<file path="config.mk">
export PLATFORM = ihp-sg13g2
export DESIGN_NAME = keypad_reader
export DESIGN_NICKNAME = d
export VERILOG_FILES = /design/src/rtl/keypad_reader.sv
export SDC_FILE = /design/constraint.sdc
export NUM_CORES = 1
export LEC_CHECK = 0
export ABC_AREA = 0
export BUFFER_PORTS_ARGS = -buffer_cell sg13g2_buf_1
export CAP_MARGIN = 20
export CORE_MARGIN = 20
export CORE_UTILIZATION = 41
export DETAILED_ROUTE_END_ITERATION = 6
export GPL_TIMING_DRIVEN = 0
export PLACE_DENSITY = 0.65
export SYNTH_ARGS = -nofsm -noshare
export SYNTH_HDL_FRONTEND = slang
export SYNTH_SLANG_ARGS = --single-unit
</file>
<file path="constraint.sdc">
create_clock -name clk -period 2.65 [get_ports clk]
set_input_delay 0.1325 -clock clk [delete_from_list [all_inputs] [get_ports clk]]
set_output_delay 0.1325 -clock clk [all_outputs]
set_load 0.02 [all_outputs]
</file>
<file path="src/rtl/keypad_reader.sv">
// 4x4 matrix keypad scanner with debounce and an 8-digit entry buffer.
// The CPU reads the buffer and the entry-complete flag through two fixed addresses.
module keypad_reader #(
  parameter int unsigned SCAN_DIV     = 50000,
  parameter int unsigned DEBOUNCE_CNT = 4
) (
  input  logic        clk,
  input  logic        rst,
  input  logic [3:0]  row,
  input  logic        keyCtrl,
  input  logic [31:0] address,
  output logic [3:0]  col,
  output logic [31:0] keyData,
  output logic        keyValid
);

  localparam int unsigned DIV_W = (SCAN_DIV > 1) ? $clog2(SCAN_DIV) : 1;
  localparam int unsigned CNT_W = $clog2(DEBOUNCE_CNT + 1);
  localparam logic [31:0] ADDR_BUF   = 32'hFFFF_FFF4;
  localparam logic [31:0] ADDR_VALID = 32'hFFFF_FFF8;

  typedef enum logic [1:0] {SCAN, DEBOUNCE, HOLD} state_e;

  state_e             state_q, state_d;
  logic [3:0]         row_s1_q, row_s2_q;
  logic [DIV_W-1:0]   div_q;
  logic [1:0]         idx_q, idx_d;
  logic [3:0]         col_q;
  logic [3:0]         code_q, code_d;
  logic [CNT_W-1:0]   cnt_q, cnt_d;
  logic [CNT_W-1:0]   rel_q, rel_d;
  logic [31:0]        buf_q, buf_d;
  logic               valid_q, valid_d;

  logic               tick_c;
  logic               key_c;
  logic [1:0]         r_c;
  logic [3:0]         samp_code_c;
  logic               reg_fire_c;
  logic [3:0]         digit_c;
  logic               rd_clr_c;

  // Physical position {col,row} to keypad legend.
  function automatic logic [3:0] code_to_digit(input logic [3:0] code);
    logic [3:0] d;
    case (code)
      4'h0: d = 4'h1;  4'h4: d = 4'h2;  4'h8: d = 4'h3;  4'hC: d = 4'hA;
      4'h1: d = 4'h4;  4'h5: d = 4'h5;  4'h9: d = 4'h6;  4'hD: d = 4'hB;
      4'h2: d = 4'h7;  4'h6: d = 4'h8;  4'hA: d = 4'h9;  4'hE: d = 4'hC;
      4'h3: d = 4'hE;  4'h7: d = 4'h0;  4'hB: d = 4'hF;  default: d = 4'hD;
    endcase
    return d;
  endfunction

  assign tick_c = (div_q == DIV_W'(SCAN_DIV - 1));

  // Only a single low row counts as a key; anything else is treated as idle.
  always_comb begin
    key_c = 1'b1;
    r_c   = 2'd0;
    case (row_s2_q)
      4'b1110: r_c = 2'd0;
      4'b1101: r_c = 2'd1;
      4'b1011: r_c = 2'd2;
      4'b0111: r_c = 2'd3;
      default: key_c = 1'b0;
    endcase
  end

  assign samp_code_c = {idx_q, r_c};

  always_comb begin
    state_d    = state_q;
    idx_d      = idx_q;
    code_d     = code_q;
    cnt_d      = cnt_q;
    rel_d      = rel_q;
    reg_fire_c = 1'b0;
    if (tick_c) begin
      case (state_q)
        SCAN: begin
          if (key_c) begin
            code_d = samp_code_c;
            cnt_d  = CNT_W'(1);
            if (DEBOUNCE_CNT <= 1) begin
              reg_fire_c = 1'b1;
              rel_d      = '0;
              state_d    = HOLD;
            end else begin
              state_d = DEBOUNCE;
            end
          end else begin
            idx_d = idx_q + 2'd1;
          end
        end
        DEBOUNCE: begin
          if (key_c && (samp_code_c == code_q)) begin
            cnt_d = cnt_q + CNT_W'(1);
            if (cnt_d == CNT_W'(DEBOUNCE_CNT)) begin
              reg_fire_c = 1'b1;
              rel_d      = '0;
              state_d    = HOLD;
            end
          end else begin
            cnt_d   = '0;
            idx_d   = idx_q + 2'd1;
            state_d = SCAN;
          end
        end
        HOLD: begin
          if (key_c) begin
            rel_d = '0;
          end else begin
            rel_d = rel_q + CNT_W'(1);
            if (rel_d == CNT_W'(DEBOUNCE_CNT)) begin
              rel_d   = '0;
              cnt_d   = '0;
              idx_d   = idx_q + 2'd1;
              state_d = SCAN;
            end
          end
        end
        default: state_d = SCAN;
      endcase
    end
  end

  assign digit_c  = code_to_digit(code_d);
  assign rd_clr_c = keyCtrl && (address == ADDR_BUF) && valid_q;

  // Entry buffer; a read-clear takes priority over a key registered on the same edge.
  always_comb begin
    buf_d   = buf_q;
    valid_d = valid_q;
    if (rd_clr_c) begin
      buf_d   = '0;
      valid_d = 1'b0;
    end else if (reg_fire_c) begin
      case (digit_c)
        4'hE: begin
          buf_d   = '0;
          valid_d = 1'b0;
        end
        4'hF: valid_d = 1'b1;
        default: if (!valid_q) buf_d = {buf_q[27:0], digit_c};
      endcase
    end
  end

  always_ff @(posedge clk or negedge rst) begin
    if (!rst) begin
      state_q  <= SCAN;
      row_s1_q <= 4'hF;
      row_s2_q <= 4'hF;
      div_q    <= '0;
      idx_q    <= 2'd0;
      col_q    <= 4'b1110;
      code_q   <= '0;
      cnt_q    <= '0;
      rel_q    <= '0;
      buf_q    <= '0;
      valid_q  <= 1'b0;
    end else begin
      state_q  <= state_d;
      row_s1_q <= row;
      row_s2_q <= row_s1_q;
      div_q    <= tick_c ? '0 : div_q + DIV_W'(1);
      idx_q    <= idx_d;
      col_q    <= 4'(~(4'b0001 << idx_d));
      code_q   <= code_d;
      cnt_q    <= cnt_d;
      rel_q    <= rel_d;
      buf_q    <= buf_d;
      valid_q  <= valid_d;
    end
  end

  always_comb begin
    keyData = '0;
    if (address == ADDR_BUF)        keyData = buf_q;
    else if (address == ADDR_VALID) keyData = {31'b0, valid_q};
  end

  assign col      = col_q;
  assign keyValid = valid_q;

endmodule

</file>
## Yosys cells after proc, flatten, opt, wreduce, memory -nomap -nowiden

Memory sizes are Yosys's and may differ from the RTL's.
Cells that the tools add are included.

| storage, ports and cells | value |
|---|---|
| flip-flop bits (word level) | 75 |
| memory bits (read-only) | 64 |
| input bits | 39 |
| output and inout port bits | 37 |
| logic and storage cells | 95 |
| memories kept | 1 |

Memory list:

| memory | words | bits a word | read ports | clocked after Yosys merged registers in | wr ports | line | text |
|---|---|---|---|---|---|---|---|
| (name not given) | 16 | 4 | 1 | 0 | 0 | 46 | `case (code)` |

| operators by class | value |
|---|---|
| $add $sub $neg | 4 |
| equality and inequality tests | 22 |
| shifts and indexed selects | 1 |
| multiplexer cells | 41 |
| bitwise logic cells | 1 |
| reductions and logical operators | 14 |

Operators with widths:

| cell | count |
|---|---|
| 32-bit two-way mux | 4 |
| 32-bit == test (second input constant) | 2 |
| 32-bit case mux with 2 select lines | 1 |
| 3-bit two-way mux | 8 |
| 4-bit == test (second input constant) | 5 |
| 2-bit two-way mux | 10 |
| 2-bit case mux with 3 select lines | 3 |
| 16-bit by 1-bit adder with 16-bit output (second input constant) | 1 |
| 16-bit == test (second input constant) | 1 |
| 16-bit two-way mux | 1 |
| 4-bit two-way mux | 3 |
| 2-bit inequality test (second input constant) | 6 |
| 5-bit AND reduction | 2 |
| 3-bit case mux with 3 select lines | 1 |
| 1-bit two-way mux | 8 |
| 3-bit by 1-bit adder with 3-bit output (second input constant) | 2 |
| 3-bit == test (second input constant) | 2 |
| 3-bit case mux with 2 select lines | 1 |
| 3-bit nonzero test | 2 |
| 4-bit by 3-bit == test with 1-bit output (second input constant) | 1 |
| 4-bit == test | 1 |
| 4-bit inverter | 1 |
| 4-bit AND reduction | 1 |
| 2-bit nonzero test | 2 |
| 12 further kinds | 14 |

## Longest topological paths before layout

Gate-level depths: netlist of the first run.
An unclocked memory read counts as a cell.

| depth | value |
|---|---|
| word-level depth | 11 |
| depth in mapped cells | 12 |
| gate-level depth less buffers | 9 |

## Worst setup path before layout of the first run

Ideal clock, no wire load.

| timing | value |
|---|---|
| kind | register to register |
| start point | reg div_q[0] |
| end point | reg buf_q[2] |
| library setup time | 0.123 ns |
| arrival | 1.626 ns |
| data required time | 2.527 ns |
| slack | 0.901 ns |
| cell stages (with the launch flop) | 12 |
| buffers on the path | 3 |
| clock period less this slack | 1.749 ns |
| cell sequence | dfrbpq_1 and4_2 nand3_1 or4_1 buf_4 mux2_1 or3_1 a221oi_1 buf_4 buf_8 nand3b_1 o21ai_1 |

| between the ends | value |
|---|---|
| cells in the longest elaborated chain, start to end | 7 |
| elaborated cells on any way between the ends | 14 |
| those cells by class | eq/ne (5); mux (6); reduce/logical (2); memory (1) |

RTL lines:

| element | line | text |
|---|---|---|
| from (decl) | 26 | `logic [DIV_W-1:0] div_q;` |
| from (signal assigned) | 167 | `div_q <= tick_c ? '0 : div_q + DIV_W'(1);` |
| 16-bit == test * | 55 | `assign tick_c = (div_q == DIV_W'(SCAN_DIV - 1));` |
| 4-bit two-way mux | 79 | `if (tick_c) begin` |
| memory read 16 x 4 bit | -- |  |
| 4-bit == test or 32-bit two-way mux (tied branches) | 139, 145 |  |
| 32-bit case mux with 2 select lines | 139 | `case (digit_c)` |
| 32-bit two-way mux | 138 | `end else if (reg_fire_c) begin` |
| 32-bit two-way mux | 135 | `if (rd_clr_c) begin` |
| to (signal assigned) | 173 | `buf_q <= buf_d;` |
| to (decl) | 32 | `logic [31:0] buf_q, buf_d;` |

Mark *: on every way between the ends. The rest lies on a longest branch, timed or not. The select of a mux whose other input is x is not followed.
A chain may end at the register's enable or synchronous reset.

## Final worst setup path of the first run

| timing | value |
|---|---|
| start point | reg div_q[0] |
| end point | reg buf_q[11] |

| between the ends | value |
|---|---|
| cells in the longest elaborated chain, start to end | 7 |
| elaborated cells on any way between the ends | 13 |
| those cells by class | eq/ne (5); mux (5); reduce/logical (2); memory (1) |

RTL lines:

| element | line |
|---|---|
| 16-bit == test * | 55 |
| 4-bit two-way mux | 79 |
| memory read 16 x 4 bit | -- |
| 4-bit == test | 139 |
| 32-bit case mux with 2 select lines | 139 |
| 32-bit two-way mux | 138 |
| 32-bit two-way mux | 135 |

Marks and branches as above.

==> qor.csv, run 1 <==
stage,metric,value,unit
status,outcome,"finished, violations left",
status,violations,fanout limit,
worst_setup_path,crit_arrival,2640,ps
worst_setup_path,cp.required,2850,ps
global_route,grt_pass1_wl,20900,um
timing,tightest_slew,449,ps
floorplan,n_tap_cell,0,
cells_and_area,most-common-layout-cells,"buf_1, nand2_1, dfrbpq_1",
place,place.port_buffers,75,
timing,slew_violations,0,
cells_and_area,drive_above_1_share,5.89,%
global_route,grt_usage,6.38,%
power_and_ir_drop,finalPower,2.26,mW
timing,finalClockSkew,3.11,ps
route,routed_wl,13100,um
timing,rsz0062_at_grt,false,
worst_setup_path,critPathLaunchType,register,
floorplan,pin_count,76,
timing,hold_viol_final,0,
place,gp_congestion,0.478,
clocking,clock-sinks,75,
floorplan,dieArea,0.0290,mm2
power_and_ir_drop,p_leak,538,nW
floorplan,die_w,170,um
timing,fin_crit,2440,ps
clocking,cts_tree,built,
yosys,synth_seq_cells,75,
yosys,syn_inst,424,
yosys,synth_nets,463,
cells_and_area,antenna_cells,0,
timing,finalCritPeriodShare,92.1,%
worst_setup_path,path_max_fanout,8,
floorplan,die_h,170,um
timing,fmax,410,MHz
clocking,clk_latency,330,ps
route,antenna_left,0,
route,vias_per_cell,5.74,
route,drtPass1Iterations,4,
floorplan,rows,33,
yosys,synth_area,0.00697,mm2
cells_and_area,fin_nets,596,
timing,drv_fanout,1,
clocking,path_clk_slew,30,ps
cells_and_area,area_growth,18.5,%
yosys,postSynthAreaPerCell,16.4,um2
floorplan,initial_core_util,42.9,%
worst_setup_path,end_kind,register,
timing,relSlewSlack,82.1,%
worst_hold_path,hold_class,in2async,
route,wl_per_cell,23.4,um
yosys,synth_cell_types,30,
worst_setup_path,critPathKind,reg2reg,
global_route,grt_max_degree,17,
timing,setup_violations,0,
route,drtIter0Drc,143,
route,drc,0,
place,dp_hpwl,10300,um
yosys,yosysWarnings,1,
route,vias,3214,
floorplan,core_area,0.0162,mm2
power_and_ir_drop,powerDensity,274,mW/mm2
clocking,numCtsBuffers,17,
global_route,gr-total-overflow,0,
power_and_ir_drop,ir_drop,5.16,mV
global_route,antenna_found_initial,0,
global_route,grt_pass1_vias,3254,
cells_and_area,mostFrequentLayoutCell,buf_1,
yosys,yosysSeqAreaShare,52.7,%
clocking,cts.path.max_buffers,2,
clocking,root_buffer,buf_4,
job,maxCapViolations,0,
clocking,htree_levels,4,
timing,fin_tns_setup,0,ps
==> metal layers <==
metal   wire (um)  part of all wire (%)  vias to the layer above  GRT usage (%)
Metal1          -                     -                     1752              -
Metal2       7670                    59                     1414           17.5
Metal3       5080                    39                       48           8.99
Metal4        323                   2.5                        0         0.0793
Metal5          0                     0                        -              0
==> area by class of cell <==
| type | instances | area (um2) |
|---|---|---|
| fill | 950 | 7970 |
| buffer | 17 | 234 |
| timing repair buffer | 114 | 867 |
| sequential | 75 | 3670 |
| inverter | 24 | 131 |
| clock inverter | 5 | 27.2 |
| multi-input combinational | 308 | 2930 |
| clock buffer | 17 | 392 |
==> metrics by stage <==
step / setup WS [ps] / std cells / util, % / instance area [um2] / hold WS, ps
2_1_floorplan: 901 / 424 / - / 6970 / 183
3_3_place_gp: 474 / 499 / 46.3 / 7510 / 184
3_5_place_dp: 110 / 528 / 47.6 / 7720 / 184
4_1_cts: 80.5 / 554 / 50.6 / 8210 / 165
5_1_grt: 43.9 / 560 / 50.9 / 8260 / 156
6_report: 210 / 560 / 50.9 / 8260 / 154
==> registers in the layout, summed over array words and instances, names as in the netlist, 3 cells and up <==
| signal | flops |
|---|---|
| buf_q | 32 |
| cnt_q | 3 |
| code_q | 4 |
| col | 4 |
| div_q | 16 |
| rel_q | 3 |
| row_s1_q | 4 |
| row_s2_q | 4 |
==> what timing repair did <==
item,4_1_cts,5_1_grt
endpoints found under the setup margin,0,16
hold buffers,4,0
setup buffers,0,6
resized for setup,0,1
hold endpoints to repair,4,0
==> cell families (layout without fill, tap and decap cells) <==
| kind of cell | count (synthesis) | in the layout | share of synthesized area, % |
|---|---|---|---|
| XOR/XNOR | 22 | 22 | 4.58 |
| AO/OA/AOI/OAI | 65 | 65 | 9.14 |
| buffers and inverters | 41 | 177 | 5.23 |
| AND/OR/NAND/NOR | 215 | 215 | 26.8 |
| multiplexers | 6 | 6 | 1.56 |
| flip-flops | 75 | 75 | 52.7 |
==> synth_stat cells <==
master | count | area share (%)
a21o_1 | 6 | 1.1
a21oi_1 | 7 | 0.91
a21oi_2 | 2 | 0.42
a221oi_1 | 2 | 0.42
a22oi_1 | 2 | 0.31
and2_1 | 34 | 4.4
and3_2 | 2 | 0.36
and4_1 | 1 | 0.21
and4_2 | 1 | 0.23
buf_1 | 8 | 0.83
buf_4 | 4 | 0.83
buf_8 | 5 | 1.7
dfrbpq_1 | 75 | 53
inv_1 | 24 | 1.9
mux2_1 | 6 | 1.6
nand2_1 | 76 | 7.9
nand2b_1 | 2 | 0.26
nand3_1 | 13 | 1.7
nand3b_1 | 5 | 0.91
nand4_1 | 12 | 1.9
nor2_1 | 29 | 3.0
nor2b_1 | 12 | 1.6
nor3_1 | 10 | 1.3
nor4_1 | 3 | 0.47
o21ai_1 | 46 | 6.0
or2_1 | 6 | 0.78
or3_1 | 5 | 0.91
or4_1 | 4 | 0.83
xnor2_1 | 14 | 2.9
xor2_1 | 8 | 1.7
==> final timing paths <==
path / from / end / slack (ps) / cells past startpoint
setup / recovery: div_q[0] / buf_q[11] / 210 / 14
min in group clk: row_s1_q[3] / row_s2_q[3] / 190 / 0
setup reg to reg: div_q[0] / buf_q[11] / 210 / 14
hold reg to reg: row_s1_q[3] / row_s2_q[3] / 190 / 0
max in group asynchronous: rst / div_q[11] / 1930 / 4
hold / removal: rst / state_q[1] / 150 / 2
==> power by group <==
part | internal [mW] | total [mW] | switching (mW)
Sequential | 1.46 | 1.46 | 0.00214
Combinational | 0.0222 | 0.0512 | 0.0290
Clock | 0.460 | 0.755 | 0.295
Total | 1.94 | 2.26 | 0.326
==> worst max-delay path, stage by stage (launching register included) <==
cell and delay, ps:
dfrbpq_1 220, and4_2 220, nand3_1 200, or4_1 240, buf_4 80, buf_1 150
a21oi_2 180, or3_1 170, and4_1 180, buf_4 100, buf_2 140, buf_8 110
buf_1 180, nand2_1 90, o21ai_1 40
Note: power is estimated with default switching activity, not from simulation.
==> run 2: changes to the inputs <==
--- a/config.mk
+++ b/config.mk
@@ -9,10 +9,11 @@
 export BUFFER_PORTS_ARGS = -buffer_cell sg13g2_buf_1
 export CAP_MARGIN = 20
 export CORE_MARGIN = 20
-export CORE_UTILIZATION = 41
+export CORE_UTILIZATION = 50
 export DETAILED_ROUTE_END_ITERATION = 6
 export GPL_TIMING_DRIVEN = 0
-export PLACE_DENSITY = 0.65
+export PLACE_DENSITY = 0.76
+export SKIP_CTS_REPAIR_TIMING = 1
 export SYNTH_ARGS = -nofsm -noshare
 export SYNTH_HDL_FRONTEND = slang
 export SYNTH_SLANG_ARGS = --single-unit
==> constraint.sdc (replaced) <==
create_clock -name clk -period 3 [get_ports clk]
set_input_delay 0.15 -clock clk [delete_from_list [all_inputs] [get_ports clk]]
set_output_delay 0.15 -clock clk [all_outputs]
set_load 0.02 [all_outputs]
==> qor.csv, run 2 (synthesis gave the netlist of run 1 again) <==
stage,metric,value,unit
status,outcome,"finished, violations left",
status,violations,fanout limit,
worst_setup_path,rr_startpoint,row_s2_q[2],
worst_setup_path,r2r_slack,420,ps
worst_setup_path,path_cells,"xor2_1, a22oi_1, or4_1, buf_4, buf_1, a21oi_2, or3_1, and4_1, buf_4, buf_1, buf_8, buf_1, nand2_1, o21ai_1",
global_route,grt_max_degree,17,
timing,rsz0062_at_grt,false,
place,dp_hpwl,10200,um
cells_and_area,mostFrequentLayoutCell,buf_1,
worst_setup_path,critPathBufInv,6,
floorplan,pin_count,76,
route,drtPass1Iterations,4,
power_and_ir_drop,p_int,1.71,mW
clocking,cts_tree,built,
cells_and_area,area_growth,17.9,%
timing,tightest_slew,475,ps
timing,drv_fanout,1,
floorplan,rows,30,
worst_setup_path,cp-endpoint,buf_q[7],
place,placed_area,0.00773,mm2
timing,setup_violations,0,
power_and_ir_drop,ir_drop,4.94,mV
route,drtIter0Drc,173,
clocking,path_clk_slew,30,ps
global_route,grt_pass1_wl,20300,um
route,vias_per_cell,5.81,
route,antenna_left,0,
timing,slew_violations,0,
timing,fin_crit,2580,ps
cells_and_area,final-instance-count-excl-fill,555,
clocking,clock-sinks,75,
floorplan,initial_core_util,52.3,%
cells_and_area,fin_nets,591,
worst_setup_path,critPathLaunchType,register,
floorplan,die_w,158,um
worst_setup_path,cp.required,3190,ps
job,maxCapViolations,0,
global_route,grt_pass1_vias,3214,
worst_setup_path,reg2reg_depth,14,
worst_setup_path,worst-path-stages,14,
cells_and_area,regMostFlops,buf_q,
cells_and_area,fillers,678,
power_and_ir_drop,p_leak,373,nW
worst_setup_path,critPathKind,reg2reg,
worst_setup_path,cpMaxStageDelayCell,or4_1,
worst_setup_path,critical-path-max-stage-delay,260,ps
worst_setup_path,path_max_fanout,8,
cells_and_area,largest_register_ffs,32,
worst_hold_path,hold_class,reg2reg,
route,routed_wl,12900,um
power_and_ir_drop,p_seq_share,64.4,%
cells_and_area,final_util,61.6,%
place,dp.cells,529,
floorplan,die_h,158,um
route,vias,3226,
timing,finalClockSkew,4.65,ps
floorplan,n_tap_cell,0,
timing,fmax,387,MHz
route,drc,0,
place,gp_congestion,0.482,
power_and_ir_drop,p_sw,288,uW
worst_setup_path,r2r-end,buf_q[7],
timing,layout_setup_ws,415,ps
cells_and_area,antenna_cells,0,
route,wl_per_cell,23.3,um
worst_setup_path,crit_arrival,2770,ps
worst_setup_path,cp_top_family,buffers and inverters,
power_and_ir_drop,powerDensity,243,mW/mm2
global_route,gr-total-overflow,0,
place,dp_slack,455,ps
global_route,antenna_found_initial,0,
clocking,htree_levels,4,
worst_setup_path,end_kind,register,
clocking,numCtsBuffers,17,
power_and_ir_drop,swShare,14.4,%
clocking,root_buffer,buf_4,
timing,relSlewSlack,81.1,%
cells_and_area,post-route-cell-area,0.00822,mm2
cells_and_area,drive_above_1_share,5.59,%
worst_setup_path,crit_path_start,row_s2_q[2],
power_and_ir_drop,pwr-share-comb,2.2,%
timing,hold_viol_final,0,
timing,finalCritPeriodShare,86.2,%
cells_and_area,reg.largest.list,"buf_q (32), div_q (16)",
worst_setup_path,cpMostUsedCell,buf_1,
floorplan,dieArea,0.0250,mm2
global_route,grt_usage,7.25,%
power_and_ir_drop,p_clk_share,33.4,%
timing,fin_tns_setup,0,ps
cells_and_area,most-common-layout-cells,"buf_1, nand2_1, dfrbpq_1",
floorplan,core_area,0.0133,mm2
clocking,cts.path.max_buffers,2,
place,place.port_buffers,75,
clocking,clk_latency,340,ps
[run 2: changes by cell type in the layout (fill, tap and decap cells not counted), sizes merged]
| cell | before | now |
|---|---|---|
| buf | 144 | 139 |
[run 2: per-stage QoR]
step	hold WS (ps)	total power, mW
final	194	2.00
after global placement	185	1.34
after CTS	-91.8	2.01
after global routing	198	2.05
after detailed placement	187	1.34
after floorplan	184	1.31
[run 2: metal layers]
metal | global-route usage (%) | vias up | wire, um
Metal1 | - | 1743 | -
Metal3 | 9.82 | 68 | 4930
Metal5 | 0 | - | 0
Metal2 | 20.4 | 1415 | 7580
Metal4 | 0.0371 | 0 | 394
[run 2: worst register-to-register path, stage delays in order, from the launching register on]
cell and delay, ps:
dfrbpq_1 210, xor2_1 190, a22oi_1 250, or4_1 260, buf_4 80, buf_1 160, a21oi_2 180, or3_1 170
and4_1 180, buf_4 100, buf_1 190, buf_8 130, buf_1 180, nand2_1 100, o21ai_1 70
[run 2: power by group through the flow]
| stage | sequential [mW] | combinational, mW | clock, mW |
|---|---|---|---|
| floorplan | 1.30 | 0.0105 | 0 |
| global placement | 1.30 | 0.0354 | 0 |
| detailed placement | 1.30 | 0.0417 | 0 |
| CTS | 1.29 | 0.0418 | 0.681 |
| global route | 1.29 | 0.0492 | 0.717 |
| finish | 1.29 | 0.0447 | 0.667 |
[run 2: worst min path at each step]
stage           startpoint           to  slack, ps  cells past startpoint
2_1_floorplan  row_s1_q[0]  row_s2_q[0]        180                      0
3_3_place_gp   row_s1_q[0]  row_s2_q[0]        180                      0
3_5_place_dp   row_s1_q[2]  row_s2_q[2]        190                      0
4_1_cts             row[3]  row_s1_q[3]        -90                      2
5_1_grt        row_s1_q[2]  row_s2_q[2]        200                      0
6_report       row_s1_q[2]  row_s2_q[2]        190                      0
[run 2: final cells by class]
| class | count | area [um2] | area share, % |
|---|---|---|---|
| flip-flops and latches | 75 | 3670 | 44.7 |
| multi-input cells | 308 | 2930 | 35.7 |
| repair buffers | 109 | 827 | 10.1 |
| clock buffers | 17 | 392 | 4.77 |
| plain buffers | 17 | 234 | 2.85 |
| inverters | 24 | 131 | 1.59 |
| clock inverters | 5 | 27.2 | 0.331 |
==> run 3: changes to the inputs <==
--- a/config.mk
+++ b/config.mk
@@ -6,13 +6,13 @@
 export NUM_CORES = 1
 export LEC_CHECK = 0
 export ABC_AREA = 0
-export BUFFER_PORTS_ARGS = -buffer_cell sg13g2_buf_1
 export CAP_MARGIN = 20
 export CORE_MARGIN = 20
 export CORE_UTILIZATION = 50
 export DETAILED_ROUTE_END_ITERATION = 6
+export DONT_BUFFER_PORTS = 1
 export GPL_TIMING_DRIVEN = 0
-export PLACE_DENSITY = 0.76
+export PLACE_DENSITY = 0.7
 export SKIP_CTS_REPAIR_TIMING = 1
 export SYNTH_ARGS = -nofsm -noshare
 export SYNTH_HDL_FRONTEND = slang
==> qor.csv, run 3 (synthesis gave the netlist of run 1 again) <==
stage,metric,value,unit
route,wl_per_cell,25.4,um
floorplan,initial_core_util,52.3,%
route,vias,2937,
status,violations,fanout limit,
timing,slew_violations,0,
global_route,gr-total-overflow,0,
route,wl_metal2,6080,um
route,routed-wl-metal4,192,um
worst_setup_path,path_cells,"and4_2, nand3_1, or4_1, buf_4, buf_1, a21oi_2, or3_1, and4_1, buf_4, buf_1, buf_8, buf_1, nand2_1, o21ai_1",
global_route,antenna_found_initial,0,
place,gp_congestion,0.500,
timing,relSlewSlack,82.8,%
cells_and_area,drive_above_1_share,6.85,%
cells_and_area,area_growth,9.27,%
cells_and_area,antenna_cells,0,
place,dp_hpwl,9020,um
clocking,numCtsBuffers,17,
clocking,path_clk_slew,30,ps
worst_setup_path,crit_arrival,2760,ps
cells_and_area,regMostFlops,buf_q,
power_and_ir_drop,ir_drop,2.79,mV
timing,fmax,390,MHz
clocking,cts.path.max_buffers,2,
route,routed_wl,11900,um
worst_setup_path,cp_top_family,simple AND/OR/NAND/NOR gates,
clocking,clk_latency,330,ps
cells_and_area,mostFrequentLayoutCell,nand2_1,
cells_and_area,most-common-layout-cells,"nand2_1, dfrbpq_1, o21ai_1",
floorplan,pin_count,76,
worst_setup_path,critPathBufInv,6,
job,maxCapViolations,0,
global_route,grt_pass1_wl,18500,um
clocking,clock-sinks,75,
place,place.port_buffers,0,
timing,fin_tns_setup,0,ps
route,drc,0,
cells_and_area,final_util,57.1,%
timing,finalClockSkew,5.86,ps
route,drtIter0Drc,164,
timing,setup_violations,0,
timing,hold_viol_final,0,
route,drtPass1Iterations,4,
timing,tightest_slew,431,ps
cells_and_area,largest_register_ffs,32,
timing,fin_crit,2570,ps
worst_setup_path,cpMostUsedCell,buf_1,
route,antenna_left,0,
timing,rsz0062_at_grt,false,
power_and_ir_drop,p_leak,403,nW
floorplan,dieArea,0.0250,mm2
global_route,grt_usage,6.46,%
power_and_ir_drop,powerDensity,261,mW/mm2
route,highest_layer,Metal5,
worst_setup_path,end_kind,register,
clocking,htree_levels,4,
worst_hold_path,hold_class,in2async,
clocking,cts_tree,built,
floorplan,n_tap_cell,0,
cells_and_area,fillers,711,
worst_setup_path,critPathKind,reg2reg,
floorplan,die_h,158,um
timing,finalCritPeriodShare,85.5,%
place,dp.cells,440,
clocking,root_buffer,buf_4,
floorplan,rows,30,
timing,drv_fanout,2,
route,vias_per_cell,6.29,
route,wl_metal3,5590,um
worst_setup_path,critical-path-max-stage-delay,250,ps
floorplan,die_w,158,um
worst_setup_path,critPathLaunchType,register,
status,outcome,"finished, violations left",
global_route,grt_max_degree,76,
worst_setup_path,path_max_fanout,8,
floorplan,core_area,0.0133,mm2
global_route,grt_pass1_vias,2942,
cells_and_area,reg.largest.list,"buf_q (32), div_q (16)",
worst_setup_path,cpMaxStageDelayCell,or4_1,
cells_and_area,final-instance-count-excl-fill,467,
worst_setup_path,cp.required,3190,ps
cells_and_area,fin_nets,503,
## run 3: cell count changes in the layout (fill, tap and decap cells not counted), sizes merged
| cell | previous run | this run |
|---|---|---|
| buf | 139 | 51 |
## run 3: worst paths after layout
check	slack, ps	endpoint	startpoint	cells past startpoint
setup / recovery	430	buf_q[22]	div_q[1]	14
hold / removal	90	idx_q[1]	rst	1
setup reg to reg	430	buf_q[22]	div_q[1]	14
hold reg to reg	190	row_s2_q[1]	row_s1_q[1]	0
max in group asynchronous	2860	div_q[14]	rst	1
min in group clk	160	buf_q[3]	keyCtrl	3
## run 3: area by class of cell
class                   instances  area (um2)  share of cell area, %
repair buffers                 21         227                   2.98
flip-flops and latches         75        3670                   48.2
multi-input cells             308        2930                   38.5
plain buffers                  17         234                   3.07
inverters                      24         131                   1.72
clock buffers                  17         392                   5.15
clock inverters                 5        27.2                  0.357
## run 3: layer usage
metal   vias to the layer above  GRT usage [%]
Metal4                        2          0.111
Metal2                     1323           15.8
Metal5                        -              0
Metal1                     1561              -
Metal3                       51           10.6
## run 3: power by group
group          internal, mW  switching [mW]
Combinational        0.0115          0.0190
Clock                 0.406           0.260
Sequential             1.29         0.00190
Total                  1.70           0.281
## run 3: metrics by stage
step	instance area (um2)	total power, mW	setup slack [ps]	hold slack [ps]
detailed placement	7090	1.31	502	187
floorplan	6970	1.31	1250	184
CTS	7500	1.98	448	-149
global placement	6970	1.31	1040	185
global route	7620	2.04	214	62.7
finish	7620	1.98	435	86.0
